$ cat config.mk
export PLATFORM = ihp-sg13g2
export DESIGN_NAME = bin_to_bcd_seq
export DESIGN_NICKNAME = d
export VERILOG_FILES = /design/src/rtl/bin_to_bcd_seq.sv
export SDC_FILE = /design/constraint.sdc
export NUM_CORES = 1
export LEC_CHECK = 0
export ABC_AREA = 1
export BUFFER_PORTS_ARGS = -buffer_cell sg13g2_buf_2
export CELL_PAD_IN_SITES_DETAIL_PLACEMENT = 0
export CELL_PAD_IN_SITES_GLOBAL_PLACEMENT = 1
export CORE_ASPECT_RATIO = 1.2
export CORE_UTILIZATION = 45
export DETAILED_ROUTE_END_ITERATION = 8
export GPL_TIMING_DRIVEN = 0
export PLACE_DENSITY = 0.77
export SYNTH_ARGS = -nofsm -noshare
export SYNTH_HDL_FRONTEND = slang
export SYNTH_SLANG_ARGS = --single-unit
$ cat constraint.sdc
create_clock -name clk -period 1 [get_ports clk]
set_input_delay 0.05 -clock clk [delete_from_list [all_inputs] [get_ports clk]]
set_output_delay 0.05 -clock clk [all_outputs]
set_load 0.05 [all_outputs]
$ cat src/rtl/bin_to_bcd_seq.sv
// Sequential shift-and-add-3 binary to BCD converter, one bit per clock.
// Define BTD_BLANK_EN to blank leading zero digits with 4'hF.
module bin_to_bcd_seq #(
  parameter int WIDTH  = 14,
  parameter int DIGITS = 4
) (
  input  logic                  clk,
  input  logic                  rst,
  input  logic                  in_valid,
  input  logic [WIDTH-1:0]      in_data,
  output logic                  in_ready,
  output logic [4*DIGITS-1:0]   bcd_out,
  output logic                  overflow,
  output logic                  out_valid
);

  localparam int AW = 4 * DIGITS;

  localparam logic [0:0] S_IDLE  = 1'b0;
  localparam logic [0:0] S_SHIFT = 1'b1;

  function automatic logic [63:0] pow10(input int n);
    logic [63:0] p;
    p = 64'd1;
    for (int i = 0; i < n; i++) p = p * 64'd10;
    return p;
  endfunction

  localparam logic [63:0] P10  = pow10(DIGITS);
  localparam logic [63:0] VMAX = (64'd1 << WIDTH) - 64'd1;
  localparam logic        OVF_EN = (P10 <= VMAX);

  function automatic logic [AW-1:0] add3(input logic [AW-1:0] v);
    logic [AW-1:0] r;
    logic [3:0]    d;
    r = v;
    for (int k = 0; k < DIGITS; k++) begin
      d = v[4*k +: 4];
      r[4*k +: 4] = (d >= 4'd5) ? d + 4'd3 : d;
    end
    return r;
  endfunction

  function automatic logic [AW-1:0] fmt(input logic [AW-1:0] v);
    logic [AW-1:0] r;
    r = v;
`ifdef BTD_BLANK_EN
    begin
      logic lead;
      lead = 1'b1;
      for (int k = DIGITS - 1; k >= 1; k--) begin
        if (lead && v[4*k +: 4] == 4'd0) r[4*k +: 4] = 4'hF;
        else lead = 1'b0;
      end
    end
`endif
    return r;
  endfunction

  logic [0:0]       state_q, state_d;
  logic [5:0]       cnt_q, cnt_d;
  logic [WIDTH-1:0] sr_q, sr_d;
  logic [AW-1:0]    acc_q, acc_d;
  logic             ovfc_q, ovfc_d;
  logic [AW-1:0]    bcd_q, bcd_d;
  logic             ovf_q, ovf_d;
  logic             vld_q, vld_d;
  logic [AW-1:0]    adj;
  logic [AW-1:0]    acc_sh;

  always_comb begin
    state_d = state_q;
    cnt_d   = cnt_q;
    sr_d    = sr_q;
    acc_d   = acc_q;
    ovfc_d  = ovfc_q;
    bcd_d   = bcd_q;
    ovf_d   = ovf_q;
    vld_d   = 1'b0;
    adj     = add3(acc_q);
    acc_sh  = {adj[AW-2:0], sr_q[WIDTH-1]};
    case (state_q)
      S_IDLE: begin
        if (in_valid) begin
          sr_d    = in_data;
          acc_d   = '0;
          cnt_d   = 6'(WIDTH);
          ovfc_d  = OVF_EN && (64'(in_data) >= P10);
          state_d = S_SHIFT;
        end
      end
      S_SHIFT: begin
        acc_d = acc_sh;
        sr_d  = sr_q << 1;
        cnt_d = cnt_q - 6'd1;
        // last shift publishes the result straight from the adder path
        if (cnt_q == 6'd1) begin
          bcd_d   = fmt(acc_sh);
          ovf_d   = ovfc_q;
          vld_d   = 1'b1;
          state_d = S_IDLE;
        end
      end
      default: state_d = S_IDLE;
    endcase
  end

  always_ff @(posedge clk) begin
    if (rst) begin
      state_q <= S_IDLE;
      cnt_q   <= '0;
      sr_q    <= '0;
      acc_q   <= '0;
      ovfc_q  <= 1'b0;
      bcd_q   <= '0;
      ovf_q   <= 1'b0;
      vld_q   <= 1'b0;
    end else begin
      state_q <= state_d;
      cnt_q   <= cnt_d;
      sr_q    <= sr_d;
      acc_q   <= acc_d;
      ovfc_q  <= ovfc_d;
      bcd_q   <= bcd_d;
      ovf_q   <= ovf_d;
      vld_q   <= vld_d;
    end
  end

  assign in_ready  = (state_q == S_IDLE);
  assign bcd_out   = bcd_q;
  assign overflow  = ovf_q;
  assign out_valid = vld_q;

endmodule
$ cat ihp-sg13g2_excerpts/config.mk
# Some lines of ihp-sg13g2/config.mk
# The design's config.mk overrides what is set with ?=.
export DONT_USE_CELLS += \
sg13g2_lgcp_1 \
sg13g2_sighold \
sg13g2_slgcp_1 \
sg13g2_dfrbp_2
export IO_PLACER_V ?= Metal2
export IO_PLACER_H ?= Metal3
export CORE_MARGIN ?= 17.5
export PLACE_DENSITY ?= 0.65
export MIN_ROUTING_LAYER    ?= Metal2
export MAX_ROUTING_LAYER    ?= Metal5
$ cat ihp-sg13g2_excerpts/tech.lef
# Some lines of ihp-sg13g2/lef/sg13g2_tech.lef
LAYER Metal1
  TYPE ROUTING ;
  DIRECTION HORIZONTAL ;
  PITCH 0.42 ;
  WIDTH 0.16 ;
END Metal1
LAYER Metal2
  TYPE ROUTING ;
  DIRECTION VERTICAL ;
  PITCH 0.48 ;
  WIDTH 0.20 ;
END Metal2
LAYER Metal3
  TYPE ROUTING ;
  DIRECTION HORIZONTAL ;
  PITCH 0.42 ;
  WIDTH 0.20 ;
END Metal3
LAYER Metal4
  TYPE ROUTING ;
  DIRECTION VERTICAL ;
  PITCH 0.48 ;
  WIDTH 0.20 ;
END Metal4
LAYER Metal5
  TYPE ROUTING ;
  DIRECTION HORIZONTAL ;
  PITCH 0.42 ;
  WIDTH 0.20 ;
END Metal5
# Some lines of ihp-sg13g2/lef/sg13g2_stdcell.lef
SITE CoreSite
  CLASS CORE ;
  SIZE 0.48 BY 3.78 ;
END CoreSite
$ cat ihp-sg13g2_excerpts/setRC.tcl
# Some lines of ihp-sg13g2/setRC.tcl
# Resistance in kohm and capacitance in pF, per um of wire. Final timing uses extracted values instead.
set_layer_rc -layer Metal2 -resistance 2.53519E-03 -capacitance 1.69121E-04
set_layer_rc -layer Metal3 -resistance 1.54329E-03 -capacitance 1.82832E-04
set_layer_rc -layer Metal4 -resistance 6.31424E-04 -capacitance 1.66454E-04
set_layer_rc -layer Metal5 -resistance 6.84051E-04 -capacitance 8.57431E-05
set_wire_rc -signal -resistance 2.07259E-03 -capacitance 1.73072E-04
set_wire_rc -clock -resistance 2.48603E-03 -capacitance 1.44812E-04
$ cat ihp-sg13g2_excerpts/cells.lib
/* An excerpt, not the whole library; the values are those that the flow read. It holds, for a
   selection of cell families, the type with the most instances after synthesis (run 1). It also
   covers part of the worst setup path after synthesis (run 1). Delay tables are given for some arcs
   of that path. Further tables are examples, with their first few index points only. Everything
   else is left out. */
/* ihp-sg13g2/lib/sg13g2_stdcell_typ_1p20V_25C.lib */
library (sg13g2_stdcell_typ_1p20V_25C) {
  delay_model : table_lookup;
  capacitive_load_unit (1,pf);
  leakage_power_unit : "1pW";
  time_unit : "1ns";
  voltage_unit : "1V";
  input_threshold_pct_fall : 50;
  input_threshold_pct_rise : 50;
  nom_temperature : 25;
  nom_voltage : 1.2;
  output_threshold_pct_fall : 50;
  output_threshold_pct_rise : 50;
  slew_lower_threshold_pct_fall : 20;
  slew_lower_threshold_pct_rise : 20;
  slew_upper_threshold_pct_fall : 80;
  slew_upper_threshold_pct_rise : 80;
  operating_conditions (sg13g2_stdcell_typ_1p20V_25C) {
    process : 1;
    temperature : 25;
    voltage : 1.2;
  }
  lu_table_template (TIMING_DELAY_7x7ds1) {
    variable_1 : input_net_transition;
    variable_2 : total_output_net_capacitance;
  }
  power_lut_template (passive_POWER_7x1ds1) {
    variable_1 : input_transition_time;
  }
  cell (sg13g2_a21oi_1) {
    area : 9.072;
    cell_leakage_power : 114.477;
    pin (Y) {
      direction : "output";
      function : "!((A1*A2)+B1)";
    }
    pin (A1) {
      direction : "input";
      capacitance : 0.00301392;
    }
    pin (A2) {
      direction : "input";
      capacitance : 0.00304949;
    }
    pin (B1) {
      direction : "input";
      capacitance : 0.00287829;
    }
  }
  cell (sg13g2_dfrbpq_1) {
    area : 48.9888;
    cell_leakage_power : 510.516;
    pin (Q) {
      direction : "output";
      function : "IQ";
      timing () {
        related_pin : "CLK";
        timing_sense : non_unate;
        timing_type : rising_edge;
        cell_rise (TIMING_DELAY_7x7ds1) {
          index_1 ("0.0186, 0.0966, 0.174, 0.3294, 0.6408, 1.263, 2.5074");
          index_2 ("0.001, 0.0234, 0.039, 0.0648, 0.108, 0.18, 0.3");
          values ( \
            "0.156312, 0.221556, 0.264872, 0.336742, 0.456284, 0.655461, 0.98727", \
            "0.193883, 0.259702, 0.303134, 0.374646, 0.494267, 0.693571, 1.02603", \
            "0.219552, 0.28525, 0.328671, 0.400172, 0.519756, 0.718981, 1.05283", \
            "0.258003, 0.323679, 0.367198, 0.438686, 0.558207, 0.75734, 1.0894", \
            "0.313349, 0.378983, 0.422406, 0.494019, 0.613563, 0.812697, 1.14462", \
            "0.389671, 0.455303, 0.498808, 0.570266, 0.689911, 0.889149, 1.22102", \
            "0.492522, 0.55849, 0.601935, 0.673454, 0.793027, 0.992345, 1.32417" \
          );
        }
      }
    }
    pin (CLK) {
      direction : "input";
      capacitance : 0.00276968;
      internal_power () {
        rise_power (passive_POWER_7x1ds1) {
          index_1 ("0.0186, 0.0966, 0.174");
          values ( \
            "0.0110468, 0.0106605, 0.0106869" \
          );
        }
      }
    }
    pin (D) {
      direction : "input";
      capacitance : 0.00141962;
    }
    pin (RESET_B) {
      direction : "input";
      capacitance : 0.00508666;
    }
    ff (IQ,IQN) {
      clear : "RESET_B'";
      clocked_on : "CLK";
      next_state : "D";
    }
  }
  cell (sg13g2_inv_4) {
    area : 10.8864;
    pin (Y) {
      direction : "output";
      function : "!(A)";
      timing () {
        related_pin : "A";
        timing_sense : negative_unate;
        timing_type : combinational;
        cell_fall (TIMING_DELAY_7x7ds1) {
          index_1 ("0.0186, 0.0966, 0.174, 0.3294, 0.6408, 1.263, 2.5074");
          index_2 ("0.001, 0.0936, 0.156, 0.2592, 0.432, 0.72, 1.2");
          values ( \
            "0.0162646, 0.0721143, 0.106943, 0.164463, 0.260761, 0.421334, 0.688736", \
            "0.0319803, 0.117677, 0.155566, 0.214491, 0.310953, 0.471342, 0.73874", \
            "0.0399339, 0.151627, 0.196367, 0.260684, 0.359729, 0.520436, 0.787565", \
            "0.0498548, 0.202455, 0.260076, 0.338028, 0.4494, 0.616963, 0.884761", \
            "0.0632911, 0.277363, 0.355427, 0.458509, 0.59727, 0.791468, 1.07765", \
            "0.0809626, 0.381209, 0.492814, 0.63427, 0.822692, 1.06998, 1.41155", \
            "0.10351, 0.516585, 0.67809, 0.883321, 1.14304, 1.48649, 1.93155" \
          );
        }
      }
    }
    pin (A) {
      direction : "input";
      capacitance : 0.0112211;
    }
  }
  cell (sg13g2_nand2_1) {
    area : 7.2576;
    cell_leakage_power : 81.2456;
    pin (Y) {
      direction : "output";
      function : "!(A*B)";
    }
    pin (A) {
      direction : "input";
      capacitance : 0.00288593;
    }
    pin (B) {
      direction : "input";
      capacitance : 0.00297812;
    }
  }
}
Use of the excerpt's cells after synthesis (run 1):

Cells by type
* nand2_1: number 81, area of all instances 587.9 um^2
* dfrbpq_1: number 56, area of all instances 2743.4 um^2
* a21oi_1: number 38, area of all instances 344.7 um^2
* inv_4: number 1, area of all instances 10.9 um^2
* types not in the excerpt (20): number 130, area of all instances 1173.4 um^2
* total: number 306, area of all instances 4860.2 um^2

Worst setup path after synthesis (run 1), arc by arc:

Ideal clock, no wire load.

* path kind: flip-flop to flip-flop
* launch clock arrival: 0.0000 ns

Arcs
* dfrbpq_1: arc CLK->Q, edge in and out rise->rise, input slew 0.0000 ns, fanout 1, load capacitance 0.0087 pF, arc delay 0.1698 ns, arrival at the output 0.1698 ns
* buf_8: arc A->X, edge in and out rise->rise, input slew 0.0467 ns, fanout 5, load capacitance 0.0221 pF, arc delay 0.0778 ns, arrival at the output 0.2476 ns
* inv_4: arc A->Y, edge in and out rise->fall, input slew 0.0258 ns, fanout 3, load capacitance 0.0583 pF, arc delay 0.0540 ns, arrival at the output 0.3016 ns
* nor2_2: arc B->Y, edge in and out fall->rise, input slew 0.0506 ns, fanout 2, load capacitance 0.0054 pF, arc delay 0.0540 ns, arrival at the output 0.3555 ns
* nand3_1: arc C->Y, edge in and out rise->fall, input slew 0.0460 ns, fanout 2, load capacitance 0.0084 pF, arc delay 0.1114 ns, arrival at the output 0.4669 ns
* nor2_2: arc B->Y, edge in and out fall->rise, input slew 0.1017 ns, fanout 9, load capacitance 0.0321 pF, arc delay 0.1614 ns, arrival at the output 0.6283 ns
* buf_8: arc A->X, edge in and out rise->rise, input slew 0.1543 ns, fanout 10, load capacitance 0.0526 pF, arc delay 0.1329 ns, arrival at the output 0.7612 ns
* nand2_2: arc A->Y, edge in and out rise->fall, input slew 0.0448 ns, fanout 1, load capacitance 0.0031 pF, arc delay 0.0398 ns, arrival at the output 0.8009 ns
* o21ai_1: arc B1->Y, edge in and out fall->rise, input slew 0.0321 ns, fanout 1, load capacitance 0.0014 pF, arc delay 0.0318 ns, arrival at the output 0.8327 ns

* data arrival time: 0.8327 ns
* required time: 0.8732 ns
* path slack: 0.0404 ns

==> results of run 1 <==
==> stage by stage <==
step / instances / total power, mW / area (um2) / setup slack (ns) / util [%]
detailed placement: 411 / 3.40 / 5690 / -0.464 / 54.9
finish: 445 / 4.24 / 6360 / -0.0740 / 61.4
global placement: 396 / 3.38 / 5580 / -0.128 / 53.8
CTS: 439 / 4.24 / 6250 / -0.0919 / 60.3
floorplan: 361 / 3.30 / 5260 / 0.0404 / -
global route: 445 / 4.38 / 6360 / -0.133 / 61.4
==> metal layers <==
layer | GRT usage [%] | wire [um] | up-vias | share of wire (%)
Metal5 | 0 | 0 | - | 0
Metal4 | 0 | 212 | 0 | 2.5
Metal3 | 8.81 | 3340 | 26 | 39
Metal2 | 17.9 | 4970 | 974 | 58
Metal1 | - | - | 1261 | -
==> cell families (layout without fill, tap and decap cells) <==
group	after synthesis	after routing	synth area share, %
other	1	56	0.149
AND/OR/NAND/NOR	118	118	19.4
buffers and inverters	50	134	7.28
AO/OA/AOI/OAI	73	73	14.3
flip-flops	56	56	56.4
XOR/XNOR	8	8	2.39
==> critical path, delay by kind of cell, from the launching register on <==
| family | cells | cell delay [ns] |
|---|---|---|
| flip-flops | 1 | 0.20 |
| AO/OA/AOI/OAI | 1 | 0.04 |
| buffers and inverters | 6 | 0.45 |
| AND/OR/NAND/NOR | 4 | 0.26 |
==> repair_timing <==
item                                    4_1_cts  5_1_grt
endpoints found under the setup margin       41       46
gates cloned                                  0        0
resized for setup                            25       13
pin swaps                                     2        4
hold buffers                                 11        1
endpoints found under the hold margin        11        1
setup buffers                                 9        6
==> cells in the final DEF (no fill, tap or decap), types with 8 or more instances in the layout <==
| master | count |
|---|---|
| a22oi_1 | 14 |
| buf_4 | 13 |
| buf_1 | 24 |
| o21ai_1 | 19 |
| dfrbpq_1 | 55 |
| a21oi_1 | 38 |
| tiehi | 56 |
| xnor2_1 | 8 |
| inv_1 | 31 |
| nand2_1 | 76 |
| buf_2 | 42 |
| dlygate4sd3_1 | 12 |
| nand2_2 | 14 |
==> worst min-delay path by stage <==
stage	depth (start not counted)	start	endpoint	slack (ns)
floorplan	2	in_data[10]	sr_q[10]$_SDFFE_PP0P_	0.16
global placement	3	in_data[1]	sr_q[1]$_SDFFE_PP0P_	0.23
detailed placement	3	in_data[1]	sr_q[1]$_SDFFE_PP0P_	0.24
CTS	3	in_data[6]	sr_q[6]$_SDFFE_PP0P_	0.001
global route	3	in_data[4]	sr_q[4]$_SDFFE_PP0P_	0.02
finish	3	in_data[4]	sr_q[4]$_SDFFE_PP0P_	0.02
==> area by class of cell <==
cell class              count  area [um2]  share of cell area, %
multi-input cells         199        1780                   28.0
plain buffers              14         198                   3.11
tie cells                  56         406                   6.39
flip-flops and latches     56        2750                   43.2
repair buffers             76         887                   14.0
clock buffers               9         131                   2.05
inverters                  35         209                   3.28
==> power by group through the flow <==
stage                     combinational [mW]  clock [mW]  sequential, mW
after floorplan                        0.154           0            3.15
after global placement                 0.225           0            3.15
after detailed placement               0.241           0            3.15
after CTS                              0.303       0.833            3.11
after global routing                   0.359       0.912            3.11
final                                  0.321       0.805            3.11
==> sequential cells by signal, summed over array words and instances (netlist names) <==
signal     flops
acc_q         16
bcd_out       16
sr_q          14
cnt_q          6
out_valid      1
overflow       1
ovfc_q         1
state_q        1
==> results.yml, run 1 <==
critical_path:
  critPathLaunchType: "flip-flop"
  critical_path.cell_chain: "buf_8, inv_8, nor2_2, nand3_1, buf_4, nor2_2, buf_8, buf_16, buf_16, nand2_2, o21ai_1"
  crit_start: "state_q$_SDFF_PP0_"
  rrSetupSlack_ns: -0.07
  end_kind: "flip-flop"
  r2r_cells: 11
  r2r-start: "state_q$_SDFF_PP0_"
  required_ns: 1.10
  arrival_ns: 1.18
  cpPeakStageDelay_ns: 0.20
  critPathMaxFanout: 8
  r2r-end: "bcd_out[14]$_SDFFE_PP0P_"
  cp-endpoint: "bcd_out[14]$_SDFFE_PP0P_"
  slowest_stage: "dfrbpq_1"
  crit_type: "flip-flop to flip-flop"
sta:
  slew_headroom_pct: 92.9
  tightest_slew_ns: 0.178
  worst_slack_ns: -0.0740
  drv_fanout: 0
  timing.final.crit_share_pct: 107
  clock_skew_ns: 0.00415
  rsz0062_at_grt: "yes"
  hold_violations: 0
  tns_ns: -0.867
  final_max_slew_viol_count: 0
  finalSetupViolCount: 16
  fin_hold_ws_ns: 0.0177
  min_period_ns: 1.07
  clock.fmax_mhz: 931
cts:
  root_buffer: "buf_4"
  clkSinkCount: 56
  cts_buffer_depth: 2
  cts_tree: "built"
  cts_made_buffers: 9
  clock_latency_ns: 0.24
  cts_max_level: 3
  path_clk_slew_ns: 0.05
global_routing:
  grtUsageTotal_pct: 6.34
  grt_pass1_vias: 2315
  grt_max_degree: 9
  grt_pass1_wl_mm: 13.8
  antenna_found_initial: 0
  grt.overflow.total: 0
final_layout:
  fin_nets: 464
  n_antenna_cell: 0
  area_growth_pct: 30.8
  nFillCells: 570
  drive_gt1_share_pct: 19.6
floorplanning:
  die_area_um2: 19300
  core-area_um2: 10400
  die_x_um: 130
  num_tap_cells: 0
  boundaryPins: 36
  start_util_pct: 46.9
  chipHeight_um: 149
  num_rows: 29
routing:
  vias: 2261
  wirelength_mm: 8.52
  wl_per_cell_um: 19.2
  vias_per_cell: 5.08
  initialDrtViolationCount: 106
  ant_nets: 0
  drc: 0
  dr.pass1.iters: 4
synthesis:
  yosysUniqueCellTypes: 24
  synth_warnings: 1
  synth_area_leaders: "dfrbpq_1, nand2_1, a21oi_1, inv_1, o21ai_1"
  synth_top_area_share_pct: 56.4
  synth_area_per_cell_um2: 15.9
  ys_seq_area_share_pct: 56.4
  netlist_instances: 306
  syn_area_um2: 4860
  synth.most_common_cell: "nand2_1"
  ys_seq_elements: 56
  synth_top_area_cell: "dfrbpq_1"
  dominantRegCellSynth: "dfrbpq_1"
  yosys-top-cells-count: "nand2_1, dfrbpq_1, a21oi_1"
pwr:
  p_switching_mw: 0.668
  switching_share_pct: 15.8
  p_comb_share_pct: 7.6
  p_int_mw: 3.57
  p_clk_share_pct: 19.0
  power.density_nw_per_um2: 666
  leakagePower_nw: 280
  max-vdd-ir-drop_mv: 12.5
  pwr-share-seq_pct: 73.4
outcome:
  violations: "setup timing"
  status: "complete, but fails checks"
placement:
  dp_hpwl_mm: 6.36
  gp_congestion: 0.482
  portBuffers: 35
flow_run:
  drv_cap: 0
min_path:
  worstHoldPathType: "input pin to flip-flop"
No activity file was read; power rests on OpenSTA's default activity.
==> run 2: changes to the inputs <==
CTS_BUF_LIST = sg13g2_buf_8 sg13g2_buf_16   (was not set)
==> run 2 against run 1 <==
  * The run still ends with setup timing unresolved
  * Sequential power barely moved
  * Hold slack improved by 0.040 ns
  * Design area fell by 1.5%
  * Global-route usage fell by 0.10 points
  * Critical path type unchanged
  * Highest routed layer unchanged
==> results.yml, run 2 (synthesis gave the netlist of run 1 again) <==
critical_path:
  critPathLaunchType: "flip-flop"
  critical_path.cell_chain: "buf_8, inv_8, nor2_2, nand3_1, buf_4, nor2_2, buf_8, buf_16, buf_16, nand2_2, o21ai_1"
  end_kind: "flip-flop"
  critPathMaxFanout: 8
  crit_type: "flip-flop to flip-flop"
  slowest_stage: "dfrbpq_1"
  cpPeakStageDelay_ns: 0.19
  required_ns: 1.04
  r2r-start: "state_q$_SDFF_PP0_"
  cp_num_buf_inv: 6
  arrival_ns: 1.11
  crit_start: "state_q$_SDFF_PP0_"
  cp_top_family: "buffers and inverters"
cts:
  clkSinkCount: 56
  cts_buffer_depth: 2
  cts_hold_buf: 0
  cts_tree: "built"
  cts_made_buffers: 9
  clock_latency_ns: 0.17
  root_buffer: "buf_8"
  path_clk_slew_ns: 0.03
  cts_max_level: 3
sta:
  hold_violations: 0
  rsz0062_at_grt: "yes"
  clock_skew_ns: 0.00194
  tns_ns: -0.822
  tightest_slew_ns: 0.179
  finalSetupViolCount: 16
  worst_slack_ns: -0.0696
  clock.fmax_mhz: 935
  final_max_slew_viol_count: 0
  drv_fanout: 0
  min_period_ns: 1.07
  slew_headroom_pct: 92.9
  timing.final.crit_share_pct: 107
placement:
  post-place-ws_ns: -0.464
  dp_hpwl_mm: 6.36
  gp_congestion: 0.482
  portBuffers: 35
outcome:
  violations: "setup timing"
  status: "complete, but fails checks"
global_routing:
  grt.overflow.total: 0
  grt_pass1_wl_mm: 13.5
  grt_pass1_vias: 2264
  antenna_found_initial: 0
  grt_max_degree: 9
  grtUsageTotal_pct: 6.24
pwr:
  leakagePower_nw: 286
  power.density_nw_per_um2: 736
  max-vdd-ir-drop_mv: 15.7
floorplanning:
  boundaryPins: 36
  num_tap_cells: 0
  start_util_pct: 46.9
  chipHeight_um: 149
  die_area_um2: 19300
  num_rows: 29
  die_x_um: 130
  core-area_um2: 10400
final_layout:
  area_growth_pct: 28.8
  utilization_pct: 60.4
  layout_commonest_cell: "nand2_1"
  final_cell_mix: "nand2_1, tiehi, dfrbpq_1"
  drive_gt1_share_pct: 20.6
  multi_input_area_um2: 1790
  nFillCells: 570
  fin_nets: 452
  register_area_um2: 2750
  n_antenna_cell: 0
routing:
  ant_nets: 0
  vias_per_cell: 5.11
  dr.pass1.iters: 4
  drc: 0
  vias: 2212
  wirelength_mm: 8.31
  wl_per_cell_um: 19.2
  initialDrtViolationCount: 64
min_path:
  hp-start: "in_data[1]"
  worstHoldPathType: "input pin to flip-flop"
flow_run:
  drv_cap: 0
[run 2: cell count changes in the layout (fill, tap and decap cells not counted)]
cell	change
dlygate4sd3_1	-12
nand2_2	+2
buf_4	-10
nand2_1	-2
buf_8	+10
[run 2: final timing paths]
kind | to | slack [ns] | cells past startpoint
worst min register to register | overflow$_SDFFE_PP0P_ | 0.29 | 2
worst max-delay path | bcd_out[14]$_SDFFE_PP0P_ | -0.07 | 11
worst max register to register | bcd_out[14]$_SDFFE_PP0P_ | -0.07 | 11
worst min-delay path | sr_q[1]$_SDFFE_PP0P_ | 0.06 | 3
[run 2: power breakdown]
| part | internal [mW] | switching (mW) |
|---|---|---|
| Sequential | 3.10 | 0.0211 |
| Clock | 0.663 | 0.524 |
| Combinational | 0.124 | 0.171 |
| Total | 3.89 | 0.716 |
[run 2: cell type report]
| type | count | share of cell area [%] |
|---|---|---|
| tie | 56 | 6.49 |
| timing repair buffer | 64 | 11.2 |
| buffer | 14 | 3.16 |
| clock buffer | 9 | 3.39 |
| inverter | 35 | 3.33 |
| sequential | 56 | 43.8 |
| multi-input combinational | 199 | 28.6 |
[run 2: layer usage]
layer	wire (um)	GRT usage, %	vias to the layer above
Metal4	135	0	0
Metal5	0	0	-
Metal3	3320	8.90	23
Metal2	4850	17.3	946
Metal1	-	-	1243
[run 2: what timing repair did]
| item | in CTS | in global routing |
|---|---|---|
| pin swaps | 2 | 4 |
| endpoints found under the setup margin | 41 | 46 |
| setup buffers | 9 | 6 |
| cloned | 0 | 0 |
| gates resized for setup | 25 | 14 |
[run 2: worst register-to-register path: stages, from the launching register on]
cell	delay [ns]
dfrbpq_1	0.19
buf_8	0.09
inv_8	0.02
nor2_2	0.05
nand3_1	0.10
buf_4	0.11
nor2_2	0.07
buf_8	0.09
buf_16	0.07
buf_16	0.07
nand2_2	0.04
o21ai_1	0.04
[run 2: per-stage QoR]
stage | hold WS, ns | cells | total power, mW | instance area (um2)
3_3_place_gp | 0.230 | 396 | 3.38 | 5580
5_1_grt | 0.0522 | 433 | 4.76 | 6260
3_5_place_dp | 0.236 | 411 | 3.40 | 5690
2_1_floorplan | 0.164 | 361 | 3.30 | 5260
4_1_cts | 0.0470 | 428 | 4.62 | 6170
6_report | 0.0578 | 433 | 4.61 | 6260
==> run 3: changes to the inputs <==
CORE_ASPECT_RATIO = 0.6   (was 1.2)
CTS_CLUSTER_SIZE = 4   (was not set)
==> run 3 against run 2 <==
  * The run still ends with setup timing unresolved
  * Clock skew rose by 0.0022 ns
  * Largest cell class unchanged
  * Critical path depth did not move
  * Sequential power barely moved
  * First-iteration DRC count fell by 19%
  * Combinational power rose by 3%
  * Largest power group unchanged
  * Register-to-register slack barely moved
  * Global-route usage fell by 0.20 points
  * Highest routed layer unchanged
  * Hold slack got worse by 0.0041 ns
==> results.yml, run 3 (synthesis gave the netlist of run 1 again) <==
pwr:
  p_comb_share_pct: 6.6
  switching_share_pct: 15.7
  leakagePower_nw: 270
  p_clk_share_pct: 25.8
  pwr-share-seq_pct: 67.6
  p_int_mw: 3.90
  power.density_nw_per_um2: 736
  finalPower_mw: 4.63
  max-vdd-ir-drop_mv: 9.19
  p_switching_mw: 0.724
final_layout:
  layout_commonest_cell: "nand2_1"
  final_area_um2: 6280
  final_cell_mix: "nand2_1, tiehi, dfrbpq_1"
  instances_no_fill: 431
  fin_nets: 450
  n_antenna_cell: 0
  area_growth_pct: 29.2
  drive_gt1_share_pct: 20.6
min_path:
  worstHoldPathType: "input pin to flip-flop"
  hp-start: "in_data[2]"
routing:
  wirelength_mm: 8.60
  vias_per_cell: 4.98
  initialDrtViolationCount: 52
  wl_metal2_mm: 4.38
  wl_per_cell_um: 20.0
  ant_nets: 0
  wl_metal4_um: 3
  dr.pass1.iters: 3
  vias: 2146
  drc: 0
  wl_metal3_mm: 4.22
outcome:
  violations: "setup timing"
  status: "complete, but fails checks"
placement:
  dp.cells: 411
  dp_hpwl_mm: 6.67
  gp_congestion: 0.481
  portBuffers: 35
  post-place-ws_ns: -0.487
  post_dp_cell_area_um2: 5690
floorplanning:
  num_tap_cells: 0
  boundaryPins: 36
  num_rows: 20
  die_area_um2: 19500
  start_util_pct: 48.2
  die_x_um: 169
  chipHeight_um: 116
  core-area_um2: 10100
critical_path:
  crit_start: "state_q$_SDFF_PP0_"
  crit_top_cell: "buf_16"
  arrival_ns: 1.12
  critPathMaxFanout: 8
  cp_num_buf_inv: 7
  cpPeakStageDelay_ns: 0.18
  r2r-start: "state_q$_SDFF_PP0_"
  cp_top_family: "buffers and inverters"
  critical_path.cell_chain: "buf_8, inv_8, nor2_2, nand3_1, buf_4, nand2b_1, buf_8, buf_16, buf_16, buf_16, o21ai_1"
  required_ns: 1.04
  crit_type: "flip-flop to flip-flop"
  end_kind: "flip-flop"
  critPathLaunchType: "flip-flop"
  slowest_stage: "dfrbpq_1"
global_routing:
  grt.overflow.total: 0
  antenna_found_initial: 0
  grtUsageTotal_pct: 6.04
  grt_pass1_wl_mm: 13.5
  grt_pass1_vias: 2294
  grt_max_degree: 9
cts:
  cts_max_level: 3
  cts_buffer_depth: 2
  clkSinkCount: 56
  clock_latency_ns: 0.18
  cts_hold_buf: 0
  cts_made_buffers: 9
  cts_tree: "built"
  root_buffer: "buf_8"
  path_clk_slew_ns: 0.03
sta:
  finalSetupViolCount: 16
  min_period_ns: 1.08
  slew_headroom_pct: 92.4
  final_max_slew_viol_count: 0
  rsz0062_at_grt: "yes"
  worst_slack_ns: -0.0785
  clock.fmax_mhz: 927
  timing.final.crit_share_pct: 108
  tightest_slew_ns: 0.191
  clock_skew_ns: 0.00412
  hold_violations: 0
  drv_fanout: 0
flow_run:
  drv_cap: 0
-- run 3: area by class of cell --
type	count	area, um2
buffer	14	212
clock buffer	9	212
fill	553	3810
inverter	35	209
multi-input combinational	199	1780
sequential	56	2750
tie	56	406
timing repair buffer	62	715
-- run 3: power groups by stage --
stage	Combinational [mW]	Clock, mW	Sequential [mW]
5_1_grt	0.339	1.29	3.13
3_5_place_dp	0.241	0	3.16
3_3_place_gp	0.225	0	3.15
6_report	0.305	1.19	3.13
4_1_cts	0.273	1.21	3.13
2_1_floorplan	0.154	0	3.15
-- run 3: path summary, 6_finish.rpt --
kind	to	slack, ns	depth (start not counted)
worst min register to register	bcd_out[6]$_SDFFE_PP0P_	0.30	2
worst max-delay path	bcd_out[10]$_SDFFE_PP0P_	-0.08	11
worst max register to register	bcd_out[10]$_SDFFE_PP0P_	-0.08	11
worst min-delay path	sr_q[2]$_SDFFE_PP0P_	0.05	3
-- run 3: worst register-to-register path, stage delays in order, from the launching register on --
cell,delay [ns]
dfrbpq_1,0.18
buf_8,0.08
inv_8,0.02
nor2_2,0.03
nand3_1,0.05
buf_4,0.10
nand2b_1,0.08
buf_8,0.10
buf_16,0.07
buf_16,0.07
buf_16,0.07
o21ai_1,0.10
-- run 3: metal layers --
| layer | vias to the layer above | global-route usage (%) | part of all wire [%] |
|---|---|---|---|
| Metal5 | - | 0 | 0 |
| Metal4 | 0 | 0 | 0.035 |
| Metal3 | 4 | 11.2 | 49 |
| Metal2 | 916 | 13.1 | 51 |
| Metal1 | 1226 | - | - |
-- run 3: through the flow --
step | utilization (%) | TNS [ns] | hold WS, ns
floorplan | - | 0 | 0.164
global placement | 55.3 | -2.82 | 0.234
detailed placement | 56.4 | -8.74 | 0.233
CTS | 60.1 | -0.795 | 0.0464
global route | 62.3 | -2.27 | 0.0411
finish | 62.3 | -0.711 | 0.0538
-- run 3: what timing repair did --
item | 4_1_cts | 5_1_grt
setup endpoints to repair | 41 | 42
pin swaps | 3 | 4
setup buffers | 2 | 11
gates resized for setup | 29 | 21
